==> config.mk <==
export PLATFORM = asap7
export DESIGN_NAME = digital_tube_scan_driver
export DESIGN_NICKNAME = d
export VERILOG_FILES = /design/src/rtl/digital_tube_scan_driver.sv
export SDC_FILE = /design/constraint.sdc
export NUM_CORES = 1
export LEC_CHECK = 0
export BUFFER_PORTS_ARGS = -buffer_cell BUFx3_ASAP7_75t_R
export CAP_MARGIN = 10
export CORE_MARGIN = 2.5
export CORE_UTILIZATION = 40
export CORNER = TC
export DETAILED_ROUTE_END_ITERATION = 8
export HOLD_SLACK_MARGIN = 15.0
export PLACE_DENSITY = 0.67
export RECOVER_POWER = 25
export SYNTH_ARGS = -nofsm -noshare
export SYNTH_HDL_FRONTEND = slang
export SYNTH_SLANG_ARGS = --single-unit
==> constraint.sdc <==
# times in ps, capacitances in fF
create_clock -name clk -period 290 [get_ports clk]
set_input_delay 87 -clock clk [delete_from_list [all_inputs] [get_ports clk]]
set_output_delay 87 -clock clk [all_outputs]
set_load 1 [all_outputs]
==> src/rtl/digital_tube_scan_driver.sv <==
// Time-multiplexed driver for a 6-digit common-bus 7-segment module.
// One digit is lit per slot. Each slot opens with a blanking window that
// suppresses ghosting, and the lit part of the slot is PWM-dimmed with a
// 4-bit duty. Every output is registered.
module digital_tube_scan_driver #(
  parameter int SLOT_CYC       = 25000,
  parameter int BLANK_CYC      = 250,
  parameter bit SEL_ACTIVE_LOW = 1'b1
) (
  input  logic       clk,
  input  logic       rst_n,
  input  logic       enable,
  input  logic [3:0] brightness,
  input  logic [6:0] hex0,
  input  logic [6:0] hex1,
  input  logic [6:0] hex2,
  input  logic [6:0] hex3,
  input  logic [6:0] hex4,
  input  logic [6:0] hex5,
  output logic [6:0] seg,
  output logic [5:0] dig_sel,
  output logic       frame_done
);

  localparam int              NUM_DIGITS = 6;
  localparam int              CW         = $clog2(SLOT_CYC);
  localparam logic [CW-1:0]   SLOT_LAST  = CW'(SLOT_CYC - 1);
  localparam logic [CW-1:0]   BLANK_LAST = CW'(BLANK_CYC - 1);
  localparam logic [6:0]      SEG_OFF    = 7'h7F;
  localparam logic [5:0]      SEL_OFF    = SEL_ACTIVE_LOW ? 6'h3F : 6'h00;

  typedef enum logic [1:0] {IDLE, BLANK, ON} state_t;

  state_t          state, state_nxt;
  logic [2:0]      digit, digit_nxt;
  logic [CW-1:0]   slot_cnt, slot_cnt_nxt;
  logic [3:0]      pwm_cnt, pwm_cnt_nxt;
  logic [6:0]      seg_hold;
  logic [6:0]      hex_cur;
  logic [NUM_DIGITS-1:0] digit_hot;
  logic            lit;
  logic            wrap;

  // Segment code of the digit currently being scanned.
  always_comb begin
    case (digit)
      3'd0:    hex_cur = hex0;
      3'd1:    hex_cur = hex1;
      3'd2:    hex_cur = hex2;
      3'd3:    hex_cur = hex3;
      3'd4:    hex_cur = hex4;
      3'd5:    hex_cur = hex5;
      default: hex_cur = SEG_OFF;
    endcase
  end

  // One-hot decode of the digit index, before select-line polarity is applied.
  for (genvar k = 0; k < NUM_DIGITS; k++) begin : g_hot
    assign digit_hot[k] = (digit == 3'(k));
  end

  // Next-state and counter logic. Dropping enable overrides everything and
  // parks the scan in IDLE with every counter cleared. lit and wrap are only
  // raised while enabled, so a disable is already dark in the next cycle and
  // a disable on the wrap cycle suppresses frame_done.
  always_comb begin
    state_nxt    = state;
    digit_nxt    = digit;
    slot_cnt_nxt = slot_cnt;
    pwm_cnt_nxt  = pwm_cnt;
    lit          = 1'b0;
    wrap         = 1'b0;
    if (!enable) begin
      state_nxt    = IDLE;
      digit_nxt    = 3'd0;
      slot_cnt_nxt = '0;
      pwm_cnt_nxt  = 4'd0;
    end else begin
      case (state)
        IDLE: begin
          state_nxt    = BLANK;
          digit_nxt    = 3'd0;
          slot_cnt_nxt = '0;
          pwm_cnt_nxt  = 4'd0;
        end
        BLANK: begin
          slot_cnt_nxt = slot_cnt + 1'b1;
          if (slot_cnt == BLANK_LAST) begin
            state_nxt   = ON;
            pwm_cnt_nxt = 4'd0;
          end
        end
        ON: begin
          lit          = (pwm_cnt < brightness);
          pwm_cnt_nxt  = pwm_cnt + 4'd1;
          slot_cnt_nxt = slot_cnt + 1'b1;
          if (slot_cnt == SLOT_LAST) begin
            wrap         = 1'b1;
            state_nxt    = BLANK;
            slot_cnt_nxt = '0;
            pwm_cnt_nxt  = 4'd0;
            digit_nxt    = (digit == 3'(NUM_DIGITS - 1)) ? 3'd0 : digit + 3'd1;
          end
        end
        default: state_nxt = IDLE;
      endcase
    end
  end

  // Scan state and counters.
  always_ff @(posedge clk or negedge rst_n) begin
    if (!rst_n) begin
      state    <= IDLE;
      digit    <= 3'd0;
      slot_cnt <= '0;
      pwm_cnt  <= 4'd0;
    end else begin
      state    <= state_nxt;
      digit    <= digit_nxt;
      slot_cnt <= slot_cnt_nxt;
      pwm_cnt  <= pwm_cnt_nxt;
    end
  end

  // Latch the digit's code on the first blank cycle so mid-slot input
  // changes never tear the displayed digit.
  always_ff @(posedge clk or negedge rst_n) begin
    if (!rst_n)
      seg_hold <= SEG_OFF;
    else if (enable && state == BLANK && slot_cnt == '0)
      seg_hold <= hex_cur;
  end

  // Registered outputs. seg and dig_sel share one condition so the bus
  // never carries a code while no digit is selected.
  always_ff @(posedge clk or negedge rst_n) begin
    if (!rst_n) begin
      seg        <= SEG_OFF;
      dig_sel    <= SEL_OFF;
      frame_done <= 1'b0;
    end else begin
      seg        <= lit ? seg_hold : SEG_OFF;
      dig_sel    <= lit ? (SEL_ACTIVE_LOW ? ~digit_hot : digit_hot) : SEL_OFF;
      frame_done <= wrap && (digit == 3'(NUM_DIGITS - 1));
    end
  end

endmodule

==> summary.txt, run 1 <==
Routing
  • M4 routed WL: 58 microns
  • Vias: 2934
  • Iter 0 DRT Violations: 56
  • WL M2: 302 microns
  • Drt pass-1 iters: 4
  • M3 wire len: 397 microns
  • Vias per cell: 6.30
  • # DRC: 0
  • Post-route ant nets: 0
  • Routed wire length per instance: 1.85 microns
  • WL final: 864 microns

Layout
  • Final core utilization: 53.5%
  • Area delta synth->final: 27.3%
  • Layout fillers: 507
  • Share of layout cells above drive strength 1: 37.9%
  • Nets: 444
  • Inserted Diodes: 0

Critical path
  • FF-to-FF setup slack: 6 ps
  • Worst path arrival time: 331 ps
  • Worst setup EP type: register
  • Cells along the critical path: OR3x1 > AO31x2 > OR3x2 > XOR2x2 > AND2x2
  • CP max stage cell: DFFASRHQNx1
  • WP data required: 336 ps
  • R2R Path Start: slot_cnt[1]
  • Worst setup SP type: register
  • Reg2reg path depth: 5
  • WP buf/inv: 0
  • Critical path's top delay family: simple AND/OR/NAND/NOR gates
  • Slowest stage delay, CP: 87 ps
  • WS Path Type: register to register
  • Reg2reg end: slot_cnt[8]
  • Critical path fanouts, max: 13

Clock network
  • Clk buf depth: 2
  • Post-cts sizing count: 0
  • Worst-Skew Late Latency: 57 ps
  • H-tree depth reported by CTS: 2
  • TritonCTS clock tree: done
  • Total CTS buffers: 5
  • Hold buffer count at CTS: 0
  • Root Driver: BUFx2
  • Clock sinks: 45
  • Worst-path clk slew: 45 ps
  • Postcts setup bufs: 0

Logic synthesis
  • Syn avg cell area: 0.142 sq um
  • Mapped Area: 38.8 sq um
  • Top cells by area, synth: DFFASRHQNx1, NAND2x1, AND2x2, AND3x1, AO21x1
  • Async SR Flop Fraction: 100%
  • Count leader, synth: DFFASRHQNx1
  • Post-synthesis sequential area ratio: 44.0%
  • Gate Count Post-Synth: 274
  • Yosys reg bits: 45
  • Synth area leader: DFFASRHQNx1
  • Ys Warns: 1
  • Synth top cells by count: DFFASRHQNx1, INVx1, NAND2x1
  • Unique masters post-synth: 35
  • Area fraction of the dominant cell type after synthesis: 44.0%
  • Ys flop type: DFFASRHQNx1

GRT
  • GRT overflow: 0
  • First-pass GRT wire length: 1.40 mm
  • Total track usage: 4.76%
  • Largest net degree at the start of global routing: 26
  • Vias in the first global route: 2894

Pwr
  • Pwr Total: 282 uW
  • P_leak: 0.0406 uW
  • PwrDens: 5720 nW/um^2
  • Max VDD drop: 2.19 mV

STA
  • Final setup violating endpoints: 0
  • Skew final: 6.10 ps
  • Fin. max-slew vios: 0
  • Peak Freq: 3520 MHz
  • Hold Vio Cnt, Final: 0
  • Worst-Margin Slew: 142 ps
  • Slew HR: 55.5%
  • Tcrit/Tclk final: 98.0%
  • Unrepaired setup endpoints after global routing: no
  • Post-Route Setup TNS: 0 ps
  • Crit path time final: 284 ps
  • Worst setup margin: 5.73 ps

Die
  • Site Rows: 35
  • # IOs: 63
  • Core ar.: 92.4 sq um
  • Die ar.: 220 sq um
  • Die span in y: 14.8 microns
  • Initial Util: 42.0%
  • Die X: 14.8 microns

Placement
  • Routability congestion estimate: 0.544
  • Pre-CTS setup slack: 11.4 ps
  • Port bufs: 62
  • HPWL after detailed placement: 704 microns

Run
  • Max-cap violation count: 0

Min path
  • Min-Delay Path Class: primary input to async pin

Run status
  • Status: completed
[cell usage in the layout, fill, tap and decap left out, types with 2 or more instances in the layout]
master and instances:
OR3x1 18, DFFASRHQNx1 45, AO22x1 3, AO21x1 19, NOR3x1 3, AND2x2 20, OR2x2 5, AND3x1 19
NOR2x1 8, AO31x2 2, OR4x1 5, XOR2x2 3, AO32x1 7, AO221x1 4, OAI21x1 12, BUFx2 6
OA211x2 7, OA21x2 14, BUFx3 82, NAND2x1 24, TIEHIx1 45, INVx1 28, AND4x1 2, AND5x1 2
[final cells by class]
class	instances	area, sq um	share of cell area (%)
multi-input combinational	187	19.2	38.9
sequential	45	17.1	34.5
timing repair buffer	83	7.25	14.7
tap	70	2.04	4.13
tie	45	1.97	3.99
inverter	28	1.22	2.48
clock buffer	5	0.365	0.738
clock inverter	3	0.262	0.531
[stage by stage]
stage	hold WS [ps]	std cells	cell area [sq um]
floorplan	56.2	318	40.7
global placement	57.5	458	48.8
global route	39.9	466	49.4
finish	39.5	466	49.4
detailed placement	57.6	458	48.8
CTS	29.7	466	49.4
[cells by family (layout without fill, tap and decap cells)]
group                     Yosys count  after routing  synth area share, %
and+or+nand+nor                   112            112                 27.1
AOI/OAI and AO/OA                  72             72                 21.2
DFF                                45             45                 44.0
buffers and inverters              41            119                 6.39
xor gates and xnor gates            3              3                 1.24
other                               1             45                0.113
[routing by layer]
layer  GRT usage (%)  part of all wire (%)  vias to the layer above
M7                 0                     0                        -
M6                 0                     0                        0
M5              3.65                    12                        0
M4              1.43                   6.7                       51
M3              8.84                    46                      169
M2              9.52                    35                     1555
M1                 -                     -                     1159
[how the worst max path moves through the flow]
stage / start / to / cells after the start
floorplan: enable / digit[1] / 7
global placement: slot_cnt[1] / slot_cnt[8] / 5
detailed placement: slot_cnt[1] / slot_cnt[8] / 5
CTS: slot_cnt[1] / slot_cnt[8] / 5
global route: slot_cnt[1] / slot_cnt[8] / 5
finish: slot_cnt[1] / slot_cnt[8] / 5
[where the power goes]
part / switching (uW) / total [uW] / internal, uW
registers: 6.59 / 142 / 136
logic: 22.6 / 52.9 / 30.2
clock network: 64.0 / 87.2 / 23.2
total: 93.2 / 282 / 189
[sequential cells by signal, indices dropped and copies added (netlist names)]
name,count
slot_cnt,15
seg_hold,7
seg,7
pwm_cnt,4
digit,3
state,2
frame_done,1
dig_sel,6
(Power assumes the default switching activity.)
==> inputs of run 2 (changes only) <==
--- a/config.mk
+++ b/config.mk
@@ -5,14 +5,16 @@
 export SDC_FILE = /design/constraint.sdc
 export NUM_CORES = 1
 export LEC_CHECK = 0
+export ABC_AREA = 1
 export BUFFER_PORTS_ARGS = -buffer_cell BUFx3_ASAP7_75t_R
 export CAP_MARGIN = 10
 export CORE_MARGIN = 2.5
 export CORE_UTILIZATION = 40
 export CORNER = TC
+export CTS_CLUSTER_SIZE = 30
 export DETAILED_ROUTE_END_ITERATION = 8
 export HOLD_SLACK_MARGIN = 15.0
-export PLACE_DENSITY = 0.67
+export PLACE_DENSITY = 0.66
 export RECOVER_POWER = 25
 export SYNTH_ARGS = -nofsm -noshare
 export SYNTH_HDL_FRONTEND = slang
==> summary.txt, run 2 <==
Run status
  • Status: completed

Logic synthesis
  • Synth top cells by count: NAND2x1, INVx1, DFFASRHQNx1
  • Syn avg cell area: 0.133 sq um
  • Synth area leader: DFFASRHQNx1
  • Gate Count Post-Synth: 374
  • Unique masters post-synth: 30
  • Yosys reg bits: 45
  • Ys Warns: 1
  • Area fraction of the dominant cell type after synthesis: 34.4%
  • Mapped Area: 49.6 sq um
  • Count leader, synth: NAND2x1
  • Async SR Flop Fraction: 100%
  • Ys flop type: DFFASRHQNx1
  • Top cells by area, synth: DFFASRHQNx1, NAND2x1, OAI21x1, NAND3x1, NOR2x1
  • Post-synthesis sequential area ratio: 34.4%

Placement
  • Routability congestion estimate: 0.558
  • Port bufs: 62
  • HPWL after detailed placement: 881 microns
  • Post-DP Area: 59.7 sq um

GRT
  • First-pass GRT wire length: 1.63 mm
  • Vias in the first global route: 3287
  • Total track usage: 4.86%
  • GRT overflow: 0
  • Largest net degree at the start of global routing: 46

STA
  • Post-Route Setup TNS: 0 ps
  • Final setup violating endpoints: 0
  • Worst-Margin Slew: 229 ps
  • Slew HR: 28.4%
  • Tcrit/Tclk final: 94.5%
  • Crit path time final: 274 ps
  • Fin. max-slew vios: 0
  • Hold Vio Cnt, Final: 0
  • Peak Freq: 3650 MHz
  • Skew final: 3.76 ps
  • Unrepaired setup endpoints after global routing: no

Critical path
  • FF-to-FF setup slack: 16 ps
  • CP max stage cell: DFFASRHQNx1
  • Worst path arrival time: 315 ps
  • WP buf/inv: 0
  • Cells along the critical path: NAND2x1 > NOR2x1 > NAND2x1 > NOR3x2 > OR2x2 > NAND2x1
  • WS Path Type: register to register
  • Crit path from: slot_cnt[8]
  • R2R Path Start: slot_cnt[8]
  • Critical path fanouts, max: 14
  • Critical path's top delay family: simple AND/OR/NAND/NOR gates
  • WP data required: 331 ps
  • Worst setup SP type: register
  • Slowest stage delay, CP: 89 ps
  • Worst setup EP type: register
  • Worst path most repeated cell: NAND2x1

Layout
  • Fin area: 60.6 sq um
  • Inserted Diodes: 0
  • Most common cell after layout, fill and taps aside: BUFx3
  • Largest register FFs: 15
  • Commonest non-fill, non-tap cells in the layout: BUFx3, NAND2x1, INVx1
  • Share of layout cells above drive strength 1: 27.1%
  • Largest regs: slot_cnt: 15 flops, seg: 7 flops, seg_hold: 7 flops
  • Nets: 542
  • Top reg by flops: slot_cnt
  • Area delta synth->final: 22.2%

Min path
  • Min-Delay Path Class: primary input to register
  • Worst Hold Launch: enable

Pwr
  • P_leak: 0.0482 uW
  • PwrDens: 8500 nW/um^2
  • Max VDD drop: 4.17 mV

Clock network
  • Postcts setup bufs: 0
  • TritonCTS clock tree: done
  • Root Driver: BUFx4
  • Clk buf depth: 2
  • Total CTS buffers: 5
  • Worst-path clk slew: 28 ps
  • Hold buffer count at CTS: 0
  • Post-cts sizing count: 0
  • Clock sinks: 45
  • H-tree depth reported by CTS: 2
  • Worst-Skew Late Latency: 59 ps

Die
  • Initial Util: 41.5%
  • Die ar.: 260 sq um
  • Site Rows: 40
  • Core ar.: 120 sq um
  • Die X: 16.1 microns
  • # IOs: 63
  • Die span in y: 16.1 microns

Run
  • Max-cap violation count: 0

Routing
  • Routed wire length per instance: 1.81 microns
  • Post-route ant nets: 0
  • Vias: 3365
  • WL final: 1.04 mm
  • # DRC: 0
  • M4 routed WL: 67 microns
  • Max Used Layer: M5
  • WL M2: 389 microns
  • Drt pass-1 iters: 4
  • M3 wire len: 480 microns
  • Iter 0 DRT Violations: 81
  • Vias per cell: 5.86
-- run 2: cell types whose count changed after synthesis, sizes merged, moves of 8 or more --
cell   change
OA21      -12
AOI21     +20
AND2       -8
NOR3       +9
INV       +30
NAND3     +22
NOR2      +40
NAND2     +48
AND3       -9
OAI21     +20
AO21      -15
OR3       -16
-- run 2: worst reg2reg max path, stage by stage (launching register included) --
cell and delay [ps]:
DFFASRHQNx1 89, NAND2x1 30, NOR2x1 18, NAND2x1 26
NOR3x2 42, OR2x2 39, NAND2x1 12
-- run 2: area by class of cell --
type	instances	area, sq um
Timing Repair Buffer	79	7.01
Fill cell	654	59.0
Multi-Input combinational cell	259	28.6
Tie cell	45	1.97
Tap cell	80	2.33
Clock buffer	6	0.714
Clock inverter	2	0.204
Sequential cell	45	17.1
Inverter	58	2.67
-- run 2: final timing paths --
check / to / cells past startpoint
worst max-delay path: seg_hold[4] / 6
worst min-delay path: state[0] / 3
worst max register to register: seg_hold[4] / 6
worst min register to register: seg[6] / 1
max in group asynchronous: dig_sel[1] / 1
min in group asynchronous: slot_cnt[4] / 1
-- run 2: per-stage QoR --
step | hold slack (ps) | utilization [%] | total power, uW | std cells | worst slack (ps)
floorplan | 56.1 | - | 360 | 418 | 33.4
global placement | 58.0 | 49.9 | 405 | 566 | 20.6
detailed placement | 59.0 | 49.9 | 407 | 566 | 17.1
CTS | 49.0 | 50.7 | 520 | 574 | 14.0
global route | 48.2 | 50.7 | 536 | 574 | 3.53
finish | 50.2 | 50.7 | 515 | 574 | 16.0
-- run 2: metal layers --
layer / vias to the layer above / track usage, %
M4: 54 / 1.41
M5: 0 / 3.14
M6: 0 / 0
M1: 1367 / -
M7: - / 0
M2: 1788 / 10.1
M3: 156 / 9.21
-- run 2: report_power, final --
group / leakage, uW / internal [uW] / total, uW / switching [uW]
registers: 0.00755 / 174 / 202 / 27.8
logic: 0.0395 / 77.2 / 198 / 121
clock network: 0.00116 / 49.9 / 115 / 64.9
total: 0.0482 / 301 / 515 / 214
-- run 2: cells by family (layout without fill, tap and decap cells) --
logic type             Yosys count  after routing  synth area share, %
AND/OR/NAND/NOR                192            192                 41.5
XOR/XNOR                         8              8                 2.59
other                            1             45               0.0882
flip-flops                      45             45                 34.4
buffers and inverters           69            145                 7.76
AO/OA/AOI/OAI                   59             59                 13.6
==> inputs of run 3 (changes only) <==
--- a/config.mk
+++ b/config.mk
@@ -8,13 +8,13 @@
 export ABC_AREA = 1
 export BUFFER_PORTS_ARGS = -buffer_cell BUFx3_ASAP7_75t_R
 export CAP_MARGIN = 10
-export CORE_MARGIN = 2.5
-export CORE_UTILIZATION = 40
+export CORE_MARGIN = 3
+export CORE_UTILIZATION = 45
 export CORNER = TC
 export CTS_CLUSTER_SIZE = 30
 export DETAILED_ROUTE_END_ITERATION = 8
 export HOLD_SLACK_MARGIN = 15.0
-export PLACE_DENSITY = 0.66
+export PLACE_DENSITY = 0.72
 export RECOVER_POWER = 25
 export SYNTH_ARGS = -nofsm -noshare
 export SYNTH_HDL_FRONTEND = slang
==> summary.txt, run 3 (same netlist as run 2, synthesis figures left out) <==
Run status
  • Status: completed

Layout
  • Largest regs: slot_cnt: 15 flops, seg: 7 flops, seg_hold: 7 flops
  • Largest register FFs: 15
  • Inserted Diodes: 0
  • Most common cell after layout, fill and taps aside: BUFx3
  • Commonest non-fill, non-tap cells in the layout: BUFx3, NAND2x1, INVx1
  • Area delta synth->final: 20.6%
  • Top reg by flops: slot_cnt
  • Nets: 539
  • Share of layout cells above drive strength 1: 26.7%

GRT
  • Largest net degree at the start of global routing: 46
  • First-pass GRT wire length: 1.63 mm
  • GRT overflow: 0
  • Total track usage: 4.72%
  • Vias in the first global route: 3311

Placement
  • Routability congestion estimate: 0.563
  • HPWL after detailed placement: 875 microns
  • Port bufs: 62

Routing
  • Drt pass-1 iters: 4
  • Iter 0 DRT Violations: 80
  • WL M2: 367 microns
  • Routed wire length per instance: 1.81 microns
  • # DRC: 0
  • WL final: 1.02 mm
  • M4 routed WL: 72 microns
  • Post-route ant nets: 0
  • Vias per cell: 5.86
  • M3 wire len: 447 microns
  • Vias: 3313

Critical path
  • Reg2reg path depth: 8
  • Worst setup EP type: register
  • WS Path Type: register to register
  • Worst setup SP type: register
  • Critical path fanouts, max: 6
  • WP data required: 330 ps
  • Worst path arrival time: 316 ps

Min path
  • Hold Path Cell Cnt: 3
  • Min-Delay Path Class: primary input to register

Pwr
  • PwrDens: 8140 nW/um^2
  • Seq pwr share: 41.1%
  • Pwr Total: 487 uW
  • Max VDD drop: 3.49 mV
  • Int Power: 274 uW
  • Sw Pwr: 213 uW
  • Comb pwr share: 40.9%
  • Clock Power Share: 18.1%
  • Switching Share: 43.8%
  • P_leak: 0.0469 uW

Clock network
  • Worst-path clk slew: 45 ps
  • Total CTS buffers: 5
  • Clk buf depth: 2
  • Hold buffer count at CTS: 0
  • Clock sinks: 45
  • TritonCTS clock tree: done
  • Post-cts sizing count: 0
  • Worst-Skew Late Latency: 59 ps
  • Postcts setup bufs: 0
  • Root Driver: BUFx2
  • H-tree depth reported by CTS: 2

STA
  • Slew HR: 29.2%
  • Fin Hold WS: 45.2 ps
  • Peak Freq: 3620 MHz
  • Post-Route Setup TNS: 0 ps
  • Unrepaired setup endpoints after global routing: no
  • Hold Vio Cnt, Final: 0
  • Worst-Margin Slew: 227 ps
  • Crit path time final: 276 ps
  • Tcrit/Tclk final: 95.2%
  • Fin. max-slew vios: 0
  • Final setup violating endpoints: 0
  • Skew final: 6.40 ps

Die
  • Die X: 16.5 microns
  • Core ar.: 104 sq um
  • Die ar.: 272 sq um
  • Die span in y: 16.5 microns
  • Initial Util: 47.6%
  • Site Rows: 37
  • # IOs: 63

Run
  • Max-cap violation count: 0
-- run 3: cell count changes in the layout (fill, tap and decap cells not counted), sizes merged --
cell	change
BUF	-4
INV	+1
-- run 3: routing by layer --
metal  global-route usage [%]  share of wire [%]  vias up
M1                          -                  -     1361
M2                       9.46                 36     1771
M3                       8.50                 44      126
M4                       1.45                7.1       55
M5                       3.90                 13        0
M6                          0                  0        0
M7                          0                  0        -
-- run 3: worst paths after layout --
kind | slack (ps) | endpoint | start
worst max-delay path | 14 | pwm_cnt[0] | slot_cnt[6]
worst min-delay path | 45 | state[0] | enable
worst max register to register | 14 | pwm_cnt[0] | slot_cnt[6]
worst min register to register | 54 | seg[5] | seg_hold[5]
max in group asynchronous | 126 | seg_hold[3] | rst_n
min in group asynchronous | 67 | state[0] | rst_n
-- run 3: cell type report --
type	instances	area (sq um)
timing repair buffer	76	6.69
tie	45	1.97
multi-input combinational	259	28.6
fill	611	44.3
sequential	45	17.1
clock buffer	5	0.365
clock inverter	3	0.262
tap	74	2.16
inverter	58	2.67
-- run 3: per-stage QoR --
| step | worst slack (ps) | cell area, sq um | instances | util, % |
|---|---|---|---|---|
| 3_3_place_gp | 17.3 | 59.2 | 557 | 56.8 |
| 6_report | 13.8 | 59.8 | 565 | 57.4 |
| 4_1_cts | 11.2 | 59.8 | 565 | 57.4 |
| 3_5_place_dp | 14.5 | 59.2 | 557 | 56.8 |
| 2_1_floorplan | 33.4 | 51.5 | 418 | - |
| 5_1_grt | 0.406 | 59.8 | 565 | 57.4 |
-- run 3: worst max-delay path, cell delays in order (launching register included) --
cell and delay (ps):
DFFASRHQNx1 95, INVx4 23, NOR2x2 16, NAND2x2 16
NOR2x2 15, AOI21x1 25, BUFx3 33, NOR2x1 15
AOI21x1 15
-- run 3: power groups by stage --
| stage | combinational (uW) | clock, uW | sequential [uW] |
|---|---|---|---|
| 2_1_floorplan | 157 | 0 | 203 |
| 3_3_place_gp | 198 | 0 | 205 |
| 3_5_place_dp | 200 | 0 | 206 |
| 4_1_cts | 200 | 90.3 | 200 |
| 5_1_grt | 210 | 95.4 | 202 |
| 6_report | 199 | 88.0 | 200 |
